File: src/rtl/x_mem_reader_if.sv
// Bus bundle for the X-bank reader: bit-serial memory port plus the
// word-level valid/ready stream handed downstream.
interface x_mem_reader_if #(
   parameter int ADDR_W = 10,
   parameter int WORD_W = 8
) ();
   logic [1:0]        sel_x;
   logic              read_rq_x;
   logic              write_rq_x;
   logic [ADDR_W-1:0] rw_address_x;
   logic              read_data_x;
   logic [WORD_W-1:0] word_data;
   logic              word_valid;
   logic              word_ready;

   modport master (
      output sel_x, read_rq_x, write_rq_x, rw_address_x, word_data, word_valid,
      input  read_data_x, word_ready
   );

   modport slave (
      input  sel_x, read_rq_x, write_rq_x, rw_address_x, word_data, word_valid,
      output read_data_x, word_ready
   );
endinterface

File: src/rtl/x_mem_reader.sv
// Read-side sequencer for the bit-serial X bank: fetches num_words words one
// bit per request starting at base_addr, assembles each word LSB first and
// hands it downstream on a valid/ready handshake.
module x_mem_reader #(
   parameter int         ADDR_W   = 10,
   parameter int         WORD_W   = 8,
   parameter int         CNT_W    = 8,
   parameter int         RD_LAT   = 1,
   parameter logic [1:0] SEL_READ = 2'd2
) (
   input  logic              clk,
   input  logic              rst,
   input  logic              start,
   input  logic [ADDR_W-1:0] base_addr,
   input  logic [CNT_W-1:0]  num_words,
   output logic              busy,
   output logic              done,
   x_mem_reader_if.master    bus
);

   localparam int BIT_W = (WORD_W > 1) ? $clog2(WORD_W) : 1;
   localparam int LAT_W = (RD_LAT > 1) ? $clog2(RD_LAT) : 1;

   // S_SKIP is the single busy cycle of an empty job, so done still lands
   // two cycles after the start edge with no memory access.
   typedef enum logic [2:0] {
      S_IDLE, S_REQ, S_WAIT, S_OUT, S_FIN, S_SKIP
   } state_t;

   state_t            state_q, state_d;
   logic [ADDR_W-1:0] addr_q, addr_d;
   logic [CNT_W-1:0]  words_left_q, words_left_d;
   logic [BIT_W-1:0]  bit_cnt_q, bit_cnt_d;
   logic [LAT_W-1:0]  lat_cnt_q, lat_cnt_d;
   logic [WORD_W-1:0] word_q, word_d;

   // State and datapath registers; reset aborts any job immediately.
   always_ff @(posedge clk or negedge rst) begin
      if (!rst) begin
         state_q      <= S_IDLE;
         addr_q       <= '0;
         words_left_q <= '0;
         bit_cnt_q    <= '0;
         lat_cnt_q    <= '0;
         word_q       <= '0;
      end else begin
         state_q      <= state_d;
         addr_q       <= addr_d;
         words_left_q <= words_left_d;
         bit_cnt_q    <= bit_cnt_d;
         lat_cnt_q    <= lat_cnt_d;
         word_q       <= word_d;
      end
   end

   // Next-state logic and Moore outputs of the read sequencer.
   always_comb begin
      state_d      = state_q;
      addr_d       = addr_q;
      words_left_d = words_left_q;
      bit_cnt_d    = bit_cnt_q;
      lat_cnt_d    = lat_cnt_q;
      word_d       = word_q;

      bus.read_rq_x    = 1'b0;
      bus.write_rq_x   = 1'b0;
      bus.sel_x        = '0;
      bus.rw_address_x = addr_q;
      bus.word_data    = word_q;
      bus.word_valid   = 1'b0;
      busy             = 1'b0;
      done             = 1'b0;

      unique case (state_q)
         S_IDLE: begin
            if (start) begin
               addr_d       = base_addr;
               words_left_d = num_words;
               bit_cnt_d    = '0;
               lat_cnt_d    = '0;
               state_d      = (num_words == '0) ? S_SKIP : S_REQ;
            end
         end
         S_SKIP: begin
            busy    = 1'b1;
            state_d = S_FIN;
         end
         S_REQ: begin
            busy          = 1'b1;
            bus.read_rq_x = 1'b1;
            bus.sel_x     = SEL_READ;
            lat_cnt_d     = '0;
            state_d       = S_WAIT;
         end
         S_WAIT: begin
            busy = 1'b1;
            if (lat_cnt_q == LAT_W'(RD_LAT - 1)) begin
               word_d[bit_cnt_q] = bus.read_data_x;
               addr_d            = addr_q + ADDR_W'(1);
               if (bit_cnt_q == BIT_W'(WORD_W - 1)) begin
                  bit_cnt_d = '0;
                  state_d   = S_OUT;
               end else begin
                  bit_cnt_d = bit_cnt_q + BIT_W'(1);
                  state_d   = S_REQ;
               end
            end else begin
               lat_cnt_d = lat_cnt_q + LAT_W'(1);
            end
         end
         S_OUT: begin
            busy           = 1'b1;
            bus.word_valid = 1'b1;
            if (bus.word_ready) begin
               words_left_d = words_left_q - CNT_W'(1);
               state_d      = (words_left_q == CNT_W'(1)) ? S_FIN : S_REQ;
            end
         end
         S_FIN: begin
            done    = 1'b1;
            state_d = S_IDLE;
         end
         default: state_d = S_IDLE;
      endcase
   end

endmodule

File: src/flat_wrapper.sv
// flat-port wrapper written by rule: the top's interface ports become plain ports
module x_mem_reader_flat 
#(
   parameter int         ADDR_W   = 10,
   parameter int         WORD_W   = 8,
   parameter int         CNT_W    = 8,
   parameter int         RD_LAT   = 1,
   parameter logic [1:0] SEL_READ = 2'd2
)
  (clk, rst, start, base_addr, num_words, busy, done, bus_sel_x, bus_read_rq_x, bus_write_rq_x, bus_rw_address_x, bus_word_data, bus_word_valid, bus_read_data_x, bus_word_ready);
  x_mem_reader_if #(.ADDR_W(ADDR_W), .WORD_W(WORD_W)) bus_i ();
  input  logic clk;
  input  logic rst;
  input  logic start;
  input  logic [ADDR_W-1:0] base_addr;
  input  logic [CNT_W-1:0] num_words;
  output logic busy;
  output logic done;
  output wire logic [$bits(bus_i.sel_x)-1:0] bus_sel_x;
  output wire logic [$bits(bus_i.read_rq_x)-1:0] bus_read_rq_x;
  output wire logic [$bits(bus_i.write_rq_x)-1:0] bus_write_rq_x;
  output wire logic [$bits(bus_i.rw_address_x)-1:0] bus_rw_address_x;
  output wire logic [$bits(bus_i.word_data)-1:0] bus_word_data;
  output wire logic [$bits(bus_i.word_valid)-1:0] bus_word_valid;
  input wire logic [$bits(bus_i.read_data_x)-1:0] bus_read_data_x;
  input wire logic [$bits(bus_i.word_ready)-1:0] bus_word_ready;
  assign bus_sel_x = bus_i.sel_x;
  assign bus_read_rq_x = bus_i.read_rq_x;
  assign bus_write_rq_x = bus_i.write_rq_x;
  assign bus_rw_address_x = bus_i.rw_address_x;
  assign bus_word_data = bus_i.word_data;
  assign bus_word_valid = bus_i.word_valid;
  assign bus_i.read_data_x = bus_read_data_x;
  assign bus_i.word_ready = bus_word_ready;
  x_mem_reader #(.ADDR_W(ADDR_W), .WORD_W(WORD_W), .CNT_W(CNT_W), .RD_LAT(RD_LAT), .SEL_READ(SEL_READ)) u_core (.clk(clk), .rst(rst), .start(start), .base_addr(base_addr), .num_words(num_words), .busy(busy), .done(done), .bus(bus_i));
endmodule
File: config.mk
export PLATFORM = asap7
export DESIGN_NAME = x_mem_reader_flat
export DESIGN_NICKNAME = d
export VERILOG_FILES = /design/src/rtl/x_mem_reader_if.sv /design/src/rtl/x_mem_reader.sv /design/src/flat_wrapper.sv
export SDC_FILE = /design/constraint.sdc
export NUM_CORES = 1
export LEC_CHECK = 0
export BUFFER_PORTS_ARGS = -buffer_cell BUFx2_ASAP7_75t_R
export CAP_MARGIN = 20
export CORE_ASPECT_RATIO = 0.8
export CORE_MARGIN = 1.2
export CORE_UTILIZATION = 56
export CORNER = BC
export CTS_CLUSTER_DIAMETER = 15
export DETAILED_ROUTE_END_ITERATION = 7
export GPL_ROUTABILITY_DRIVEN = 0
export PLACE_DENSITY_LB_ADDON = 0.05
export SYNTH_ARGS = -nofsm -noshare
export SYNTH_HDL_FRONTEND = slang
export SYNTH_SLANG_ARGS = --single-unit
File: constraint.sdc
# times in ps, capacitances in fF
create_clock -name clk -period 200 [get_ports clk]
set_clock_uncertainty 10 [all_clocks]
set_input_delay 10 -clock clk [delete_from_list [all_inputs] [get_ports clk]]
set_output_delay 10 -clock clk [all_outputs]
set_load 1 [all_outputs]
==> impl_metrics.csv, run 1 <==
group,metric,value,unit
outcome,status,"finished clean",
logic_synthesis,yosys_warnings,1,
final_layout,layout-drive-gt1-share,0.473,
critical_path,cp.arrival,211,ps
critical_path,cp_slowest_cell,"DFFASRHQNx1",
floorplanning,die_x,10.7,um
clock_tree,cts_root_buf,"BUFx2",
logic_synthesis,ys.flop_type,"DFFASRHQNx1",
timing,rsz0062_at_grt,"false",
routing,m4_length,92,um
logic_synthesis,ys_ff_latch,32,
global_route,grt_first_pass_wirelength,1170,um
floorplanning,die_area,97.0,sq um
logic_synthesis,syn_inst,230,
run,cap_viol_max_count,0,
timing,finalHoldViolations,0,
critical_path,crit_required,215,ps
floorplanning,rows,24,
floorplanning,io_pins,48,
timing,fmax,5100,MHz
critical_path,path_class,"register to register",
routing,drt_wl_total,720,um
clock_tree,cts_buffers,5,
routing,drt_iter0_drc,51,
logic_synthesis,synth_xor_area_frac,0,
final_layout,post-route-util,0.788,
logic_synthesis,async_flop_share,1.00,
routing,wire_per_inst,1.72,um
global_route,grt_pass1_vias,2571,
routing,detail-route-antenna-nets,0,
final_layout,register_area,12.1,sq um
routing,vias_per_cell,6.77,
logic_synthesis,synth.yosys.seq_area_share,0.391,
logic_synthesis,ys_types,38,
hold_path,hold_path_class,"primary input to register",
place,io_buffers,45,
logic_synthesis,synth_fa_ha_area_frac,0,
final_layout,stdcell_area,42.2,sq um
floorplanning,core_area,53.5,sq um
timing,drv_slew,0,
timing,tightest_slew,108,ps
final_layout,multi_input_area,15.8,sq um
critical_path,path_max_fanout,9,
critical_path,crit_chain,"BUFx3, BUFx6f, NOR2x2, NAND2x2, BUFx6f, BUFx3, AOI21x1, BUFx2, OAI22x1",
routing,dr.pass1.iters,3,
logic_synthesis,netlist_area,31.0,sq um
power,peakVddDrop,11.8,mV
floorplanning,die_h,9.05,um
clock_tree,cts_tree,"done",
power,leakage,21.7,nW
timing,max_slew_margin,0.661,
global_route,grt_max_degree,33,
timing,setup_viol,0,
global_route,track_usage,0.0941,
routing,wl_m2,258,um
global_route,overflow,0,
power,power.density,43100,mW/mm^2
place,dp.cells,357,
logic_synthesis,synth_comb_area_leader,"compound AO/OA/AOI/OAI gates",
place,dpl_cell_area,37.3,sq um
timing,holdWs,1.44,ps
clock_tree,clock_path_buffers,2,
final_layout,final_nets,392,
critical_path,endpoint_kind,"register",
final_layout,fillers,265,
clock_tree,cts.sinks,32,
final_layout,layout_common_cells,"98 x BUFx2, 39 x INVx1, 32 x DFFASRHQNx1, 32 x TIEHIx1, 19 x BUFx3",
floorplanning,initial_utilization,0.579,
logic_synthesis,synth-compound-area-share,0.288,
logic_synthesis,synth-simple-area-share,0.220,
timing,setup_tns,0,ps
timing,period_share,0.980,
routing,route.m3.wl,340,um
final_layout,area_delta_synth_final,36.2,%
logic_synthesis,avgSynthCellArea,0.135,sq um
routing,vias,2829,
routing,drc,0,
critical_path,cp-start-kind,"register",
critical_path,cpPeakStageDelay,49,ps
final_layout,final_cells,418,
final_layout,final_common_cell,"BUFx2",
final_layout,n_antenna_cell,0,
timing,min_period,196,ps
clock_tree,cts.clk_slew.worst_paths,25,ps
place,hpwl,491,um
clock_tree,clk_latency,38,ps
clock_tree,htreeDepth,2,
through the flow:
| step | power, mW | worst slack [ps] |
|---|---|---|
| global route | 1.88 | 0.614 |
| finish | 1.82 | 4.08 |
| floorplan | 1.33 | 18.0 |
| CTS | 1.79 | 0.479 |
| global placement | 1.54 | 7.89 |
| detailed placement | 1.55 | 6.52 |
cell type report:
| type | count | area share |
|---|---|---|
| clock buffer | 7 | 0.0159 |
| clock inverter | 1 | 0.00173 |
| inverter | 41 | 0.0432 |
| multi-input combinational | 141 | 0.375 |
| sequential | 32 | 0.287 |
| tap | 48 | 0.0332 |
| tie | 34 | 0.0352 |
| timing repair buffer | 114 | 0.209 |
state kept, by name (all words and copies together), names as in the netlist:
| signal | count |
|---|---|
| u_core.words_left_q | 8 |
| u_core.bus.word_data | 8 |
| u_core.bus.rw_address_x | 10 |
| u_core.state_q | 3 |
| u_core.bit_cnt_q | 3 |
synthesized netlist by cell type (2+ instances only):
library cell	instances	area [sq um]
AND2x2	9	0.787
AND3x1	7	0.612
AND4x1	7	0.714
AND5x1	3	0.350
AO21x1	15	1.31
AO32x1	3	0.350
AOI21x1	6	0.700
AOI22x1	8	1.17
BUFx2	8	0.583
BUFx3	4	0.350
BUFx6f	2	0.292
DFFASRHQNx1	32	12.1
INVx1	40	1.75
NAND2x1	13	1.14
NAND2x2	3	0.437
OA211x2	11	1.28
OA21x2	11	1.12
OA22x2	7	1.02
OAI21x1	3	0.350
OAI22x1	5	0.729
OR3x1	4	0.350
OR3x4	2	0.262
OR4x1	6	0.612
OR5x1	7	0.816
repair_timing:
item                                    CTS  global route
hold buffers                             43             4
endpoints found under the setup margin    4             4
pin swaps                                 1             0
resized for setup                         0             3
setup buffers                             5             1
hold endpoints to repair                 61             4
critical path: cells and delay by family (launching register included):
family	cells	cell delay, ps
AO/OA/AOI/OAI	2	17
flip-flops	1	49
AND/OR/NAND/NOR	2	28
buffers and inverters	5	77
kinds of logic (layout without fill, tap and decap cells):
| group | after synthesis | in the layout |
|---|---|---|
| and+or+nand+nor | 67 | 67 |
| AOI/OAI and AO/OA | 74 | 74 |
| buffers and inverters | 55 | 163 |
| other | 2 | 34 |
| DFF | 32 | 32 |
routing by layer:
layer | track usage | up-vias | part of all wire
M2 | 0.215 | 1508 | 0.36
M7 | 0 | - | 0
M5 | 0.0289 | 0 | 0.040
M3 | 0.184 | 225 | 0.47
M1 | - | 1066 | -
M4 | 0.0312 | 30 | 0.13
M6 | 0 | 0 | 0
worst paths after layout:
path / from / end / slack (ps) / depth (start not counted)
hold reg to reg: u_core.bus.rw_address_x[7] / u_core.bus.rw_address_x[7] / 32 / 1
max in group asynchronous: rst / u_core.bus.rw_address_x[4] / 143 / 4
setup reg to reg: u_core.state_q[0] / u_core.words_left_q[3] / 4 / 9
hold / removal: bus_read_data_x / u_core.bus.word_data[0] / 1 / 4
min in group asynchronous: rst / u_core.bus.word_data[3] / 10 / 4
setup / recovery: u_core.state_q[0] / u_core.words_left_q[3] / 4 / 9
where the power goes:
group	internal [mW]	total, mW	switching [mW]
combinational	0.580	1.13	0.548
clock	0.0763	0.163	0.0871
sequential	0.410	0.526	0.117
Note: power is estimated with default switching activity, not from simulation.
==> run 2: changes to the inputs <==
Settings changed: CORE_UTILIZATION 56 to 50.
==> run 2 against run 1 <==
  * Design area fell by 0.31%
  * Largest cell class unchanged
  * Utilization shrank 7.6 points
  * Critical path depth decreased by 3
  * Worst setup slack gained 3.5 ps
  * Critical endpoint is now busy
  * First-iteration DRC count is 14% lower
==> impl_metrics.csv, run 2 (synthesized netlist as in run 1, its figures left out) <==
group,metric,value,unit
timing,finalHoldViolations,0,
critical_path,reg2reg_from,"u_core.state_q[0]",
routing,wl_m2,258,um
outcome,status,"finished clean",
timing,holdWs,0.553,ps
routing,drc,0,
timing,fmax,5200,MHz
final_layout,register_area,12.1,sq um
critical_path,path_class,"register to output pin",
timing,setup_viol,0,
clock_tree,htreeDepth,2,
floorplanning,initial_utilization,0.525,
clock_tree,cts_root_buf,"BUFx2",
global_route,track_usage,0.0821,
timing,drv_slew,0,
routing,drt_iter0_drc,44,
final_layout,fillers,345,
hold_path,hold_start,"start",
routing,wire_per_inst,1.68,um
critical_path,r2r_end,"u_core.bus.rw_address_x[0]",
critical_path,crit_start,"u_core.state_q[0]",
final_layout,layout-drive-gt1-share,0.463,
floorplanning,io_pins,48,
final_layout,final_nets,389,
critical_path,endpoint_kind,"output pin",
final_layout,area_delta_synth_final,35.7,%
final_layout,multi_input_area,15.8,sq um
critical_path,path_max_fanout,3,
power,power.density,42800,mW/mm^2
floorplanning,core_area,59.0,sq um
critical_path,reg2reg_setup_slack,9,ps
critical_path,crit_required,180,ps
final_layout,n_antenna_cell,0,
timing,period_share,0.962,
place,io_buffers,45,
floorplanning,rows,25,
critical_path,reg2reg_depth,6,
final_layout,stdcell_area,42.1,sq um
timing,max_slew_margin,0.648,
clock_tree,clock_path_buffers,2,
routing,m4_length,95,um
routing,route.m3.wl,318,um
hold_path,hold_path_class,"primary input to register",
timing,min_period,192,ps
run,cap_viol_max_count,0,
power,peakVddDrop,9.54,mV
final_layout,layout_common_cells,"93 x BUFx2, 40 x INVx1, 32 x DFFASRHQNx1, 32 x TIEHIx1, 20 x BUFx3",
floorplanning,die_h,9.44,um
global_route,overflow,0,
place,hpwl,491,um
power,leakage,21.8,nW
timing,setup_tns,0,ps
clock_tree,cts.sinks,32,
routing,drt_wl_total,700,um
global_route,grt_pass1_vias,2424,
clock_tree,cts.clk_slew.worst_paths,23,ps
routing,dr.pass1.iters,4,
critical_path,cp-start-kind,"register",
floorplanning,die_x,11.2,um
place,dpl_cell_area,37.3,sq um
floorplanning,die_area,106,sq um
final_layout,post-route-util,0.713,
clock_tree,cts_buffers,5,
routing,vias_per_cell,6.67,
final_layout,largest_register_ffs,10,
final_layout,final_common_cell,"BUFx2",
clock_tree,clk_latency,37,ps
hold_path,holdPathStages,4,
critical_path,cp.arrival,172,ps
routing,vias,2782,
clock_tree,cts_tree,"done",
timing,tightest_slew,113,ps
routing,detail-route-antenna-nets,0,
global_route,grt_max_degree,33,
global_route,grt_first_pass_wirelength,1140,um
hold_path,min_to,"u_core.bit_cnt_q[0]",
==> run 2: cell count changes in the layout (fill, tap and decap cells not counted) <==
cell / previous run / this run
AO21x1: 14 / 15
BUFx3: 19 / 20
AO21x2: 1 / 0
INVx1: 39 / 40
BUFx2: 98 / 93
BUFx8: 0 / 2
BUFx12: 1 / 0
INVx2: 2 / 1
==> run 2: critical path: stages (launching register included) <==
cell	delay (ps)
DFFASRHQNx1	49
BUFx3	17
INVx1	9
BUFx3	15
AND2x2	14
AO21x1	16
BUFx2	15
==> run 2: layout make-up <==
| class | count | share of cell area |
|---|---|---|
| Clock buffer | 7 | 0.0170 |
| Clock inverter | 1 | 0.00173 |
| Inverter | 41 | 0.0430 |
| Multi-Input combinational cell | 141 | 0.376 |
| Sequential cell | 32 | 0.288 |
| Tap cell | 50 | 0.0347 |
| Tie cell | 34 | 0.0353 |
| Timing Repair Buffer | 111 | 0.204 |
==> run 2: where the power goes <==
| group | leakage (nW) | internal, mW | switching, mW |
|---|---|---|---|
| combinational | 17.4 | 0.569 | 0.536 |
| sequential | 3.80 | 0.410 | 0.119 |
| clock | 0.571 | 0.0811 | 0.0851 |
| total | 21.8 | 1.06 | 0.740 |
==> run 2: layer usage <==
| layer | vias up | part of all wire | track usage |
|---|---|---|---|
| M1 | 1060 | - | - |
| M7 | - | 0 | 0 |
| M6 | 0 | 0 | 0 |
| M3 | 226 | 0.45 | 0.149 |
| M5 | 0 | 0.039 | 0.0224 |
| M2 | 1462 | 0.37 | 0.198 |
| M4 | 34 | 0.14 | 0.0333 |
==> run 2: repair_timing <==
item,CTS,global route
setup endpoints to repair,4,6
pin swaps,1,0
hold endpoints to repair,61,2
setup buffers,5,3
hold buffers,41,2
resized for setup,0,1
==> run 2: worst max-delay path by stage <==
| stage | cells past startpoint | endpoint | slack, ps |
|---|---|---|---|
| floorplan | 5 | u_core.bus.rw_address_x[6] | 18 |
| global placement | 5 | u_core.words_left_q[4] | 8 |
| detailed placement | 5 | u_core.words_left_q[4] | 5 |
| CTS | 5 | u_core.bus.rw_address_x[0] | 0.3 |
| global route | 6 | busy | -0.4 |
| finish | 6 | busy | 8 |
==> run 2: per-stage QoR <==
| stage | power (mW) | worst slack, ps | cells |
|---|---|---|---|
| after floorplan | 1.33 | 18.0 | 262 |
| after global placement | 1.54 | 7.74 | 358 |
| after detailed placement | 1.55 | 5.47 | 358 |
| after CTS | 1.78 | 0.264 | 412 |
| after global routing | 1.87 | -0.352 | 417 |
| final | 1.80 | 7.62 | 417 |
==> run 3: changes to the inputs <==
Settings changed: ABC_AREA set to 1.
==> run 3 against run 2 <==
  * The run now ends with negative hold slack, negative setup slack unresolved
  * Critical endpoint is now u_core.words_left_q[1]
  * Non-clock buffer count increased by 9
  * Worst setup slack got worse by 12 ps
  * Utilization increased by 1.1 points
  * Sequential power about the same
  * Die area increased by 4.3%
  * First-iteration DRC count decreased by 34%
  * Global-route usage decreased by 0.17 points
  * Clock power about the same
  * Sequential cell count unchanged
==> impl_metrics.csv, run 3 <==
group,metric,value,unit
critical_path,crit_required,215,ps
routing,m4_length,77,um
routing,drt_wl_total,708,um
timing,min_period,204,ps
hold_path,hold_path_class,"primary input to register",
power,leakage,24.1,nW
clock_tree,cts.sinks,32,
routing,drt_iter0_drc,29,
critical_path,path_max_fanout,6,
logic_synthesis,syn_inst,255,
outcome,status,"finished, violations left",
final_layout,final_common_cell,"BUFx2",
final_layout,stdcell_area,45.5,sq um
critical_path,endpoint,"u_core.words_left_q[1]",
timing,setup_ws,-4.26,ps
floorplanning,initial_utilization,0.520,
logic_synthesis,synth_top_cells_by_area,"DFFASRHQNx1 37%, NAND2x1 9.9%, NOR2x1 8.5%",
timing,setup_viol,2,
global_route,grt_pass1_vias,2555,
clock_tree,cts_buffers,5,
clock_tree,cts.clk_slew.worst_paths,24,ps
critical_path,reg2reg_setup_slack,-4,ps
critical_path,cpPeakStageDelay,52,ps
logic_synthesis,yosysTopAreaCellShare,0.370,
final_layout,post-route-util,0.723,
logic_synthesis,ys.flop_type,"DFFASRHQNx1",
clock_tree,cts_root_buf,"BUFx2",
logic_synthesis,async_flop_share,1.00,
place,dpl_cell_area,39.2,sq um
global_route,overflow,0,
floorplanning,die_x,11.4,um
routing,wl_m2,279,um
global_route,track_usage,0.0805,
routing,wire_per_inst,1.54,um
clock_tree,clock_path_buffers,2,
timing,max_slew_margin,0.667,
floorplanning,io_pins,48,
final_layout,n_antenna_cell,0,
critical_path,crit_start,"u_core.state_q[0]",
critical_path,reg2reg_depth,7,
logic_synthesis,synth.yosys.seq_area_share,0.370,
clock_tree,cts_tree,"done",
final_layout,layout-drive-gt1-share,0.403,
final_layout,final_nets,429,
timing,finalHoldViolations,1,
run,cap_viol_max_count,0,
place,place_ws,-0.105,ps
final_layout,largest_register_ffs,10,
critical_path,cp-start-kind,"register",
logic_synthesis,synth_common_cells,"39 x INVx1, 37 x NAND2x1, 32 x DFFASRHQNx1, 32 x NOR2x1, 20 x OAI21x1",
global_route,grt_first_pass_wirelength,1160,um
logic_synthesis,ys_types,32,
clock_tree,htreeDepth,2,
timing,tightest_slew,106,ps
critical_path,cp_slowest_cell,"DFFASRHQNx1",
critical_path,r2r_end,"u_core.words_left_q[1]",
critical_path,endpoint_kind,"register",
outcome,violations,"negative hold slack, negative setup slack",
floorplanning,rows,26,
critical_path,crit_chain,"INVx1, BUFx3, NAND3x2, NAND2x2, NOR2x2, NOR2x1, AOI21x1",
routing,vias_per_cell,6.10,
hold_path,hold_start,"num_words[7]",
clock_tree,clk_latency,38,ps
logic_synthesis,avgSynthCellArea,0.128,sq um
critical_path,cp.arrival,219,ps
final_layout,layout_common_cells,"99 x BUFx2, 37 x INVx1, 34 x NAND2x1",
timing,rsz0062_at_grt,"true",
critical_path,path_class,"register to register",
logic_synthesis,synth.most_common_cell,"INVx1",
timing,period_share,1.02,
critical_path,reg2reg_from,"u_core.state_q[0]",
routing,vias,2802,
place,hpwl,498,um
logic_synthesis,yosysTopAreaCell,"DFFASRHQNx1",
routing,drc,0,
routing,route.m3.wl,320,um
place,io_buffers,45,
power,peakVddDrop,10.7,mV
global_route,grt_max_degree,33,
floorplanning,die_h,9.64,um
floorplanning,die_area,110,sq um
floorplanning,core_area,62.9,sq um
final_layout,area_delta_synth_final,39.0,%
timing,fmax,4900,MHz
timing,drv_slew,0,
logic_synthesis,netlist_area,32.7,sq um
routing,detail-route-antenna-nets,0,
logic_synthesis,ys_ff_latch,32,
logic_synthesis,yosys_warnings,1,
routing,dr.pass1.iters,4,
power,power.density,43600,mW/mm^2
timing,holdWs,-0.674,ps
-- run 3: cell types whose count changed in the layout (fill, tap and decap cells not counted), moves of 7 or more --
cell / change
NOR2x1: +30
NAND2x1: +22
OAI21x1: +17
AOI21x1: +11
OA211x2: -11
AOI22x1: -7
OA22x2: -7
OR5x1: -7
-- run 3: critical path, delay by kind of cell, from the launching register on --
kind            cells  cell delay [ps]
simple gates        4               77
buf+inv             2               37
compound gates      1               10
flops               1               52
-- run 3: through the flow --
stage               power (mW)  setup TNS [ps]  cells
detailed placement        1.67          -0.105    387
global placement          1.66               0    387
floorplan                 1.45               0    287
CTS                       1.90           -1.13    449
global route              2.07           -27.6    459
finish                    1.99           -7.47    459
-- run 3: cell families after synthesis --
kind of cell           synth area share
other                           0.00267
flip-flops                        0.370
buffers and inverters            0.0886
AO/OA/AOI/OAI                     0.219
XOR/XNOR                        0.00980
AND/OR/NAND/NOR                   0.309
-- run 3: area by class of cell --
type                    count  area, sq um
flip-flops and latches     32         12.1
clock inverters             1       0.0729
inverters                  43         2.04
fillers                   342         17.4
well taps                  52         1.52
tie cells                  34         1.49
multi-input cells         170         18.2
repair buffers            120         9.43
clock buffers               7        0.671
-- run 3: repair_timing --
item / 4_1_cts / 5_1_grt
hold buffers: 48 / 0
hold endpoints to repair: 61 / 0
setup buffers: 6 / 9
gates cloned: 0 / 1
pin swaps: 1 / 15
setup endpoints to repair: 8 / 15
resized for setup: 2 / 8
-- run 3: per-layer routing --
layer | track usage | up-vias | part of all wire
M6 | 0 | 0 | 0
M5 | 0.0243 | 0 | 0.042
M2 | 0.190 | 1509 | 0.39
M1 | - | 1080 | -
M7 | 0 | - | 0
M4 | 0.0248 | 34 | 0.11
M3 | 0.153 | 179 | 0.45
-- run 3: worst min path at each step --
stage,slack [ps],to,cells past startpoint
after global routing,0.2,u_core.bus.rw_address_x[6],5
after detailed placement,17,u_core.bus.rw_address_x[4],3
after CTS,0.1,u_core.bus.rw_address_x[6],5
after global placement,17,u_core.bus.rw_address_x[4],3
final,-0.7,u_core.words_left_q[7],6
after floorplan,-17,u_core.bit_cnt_q[0],0
-- run 3: where the power goes --
part	internal [mW]	leakage (nW)	switching (mW)	total, mW
clock network	0.0763	0.538	0.0866	0.163
logic	0.574	19.8	0.723	1.30
registers	0.410	3.75	0.116	0.526
total	1.06	24.1	0.926	1.99
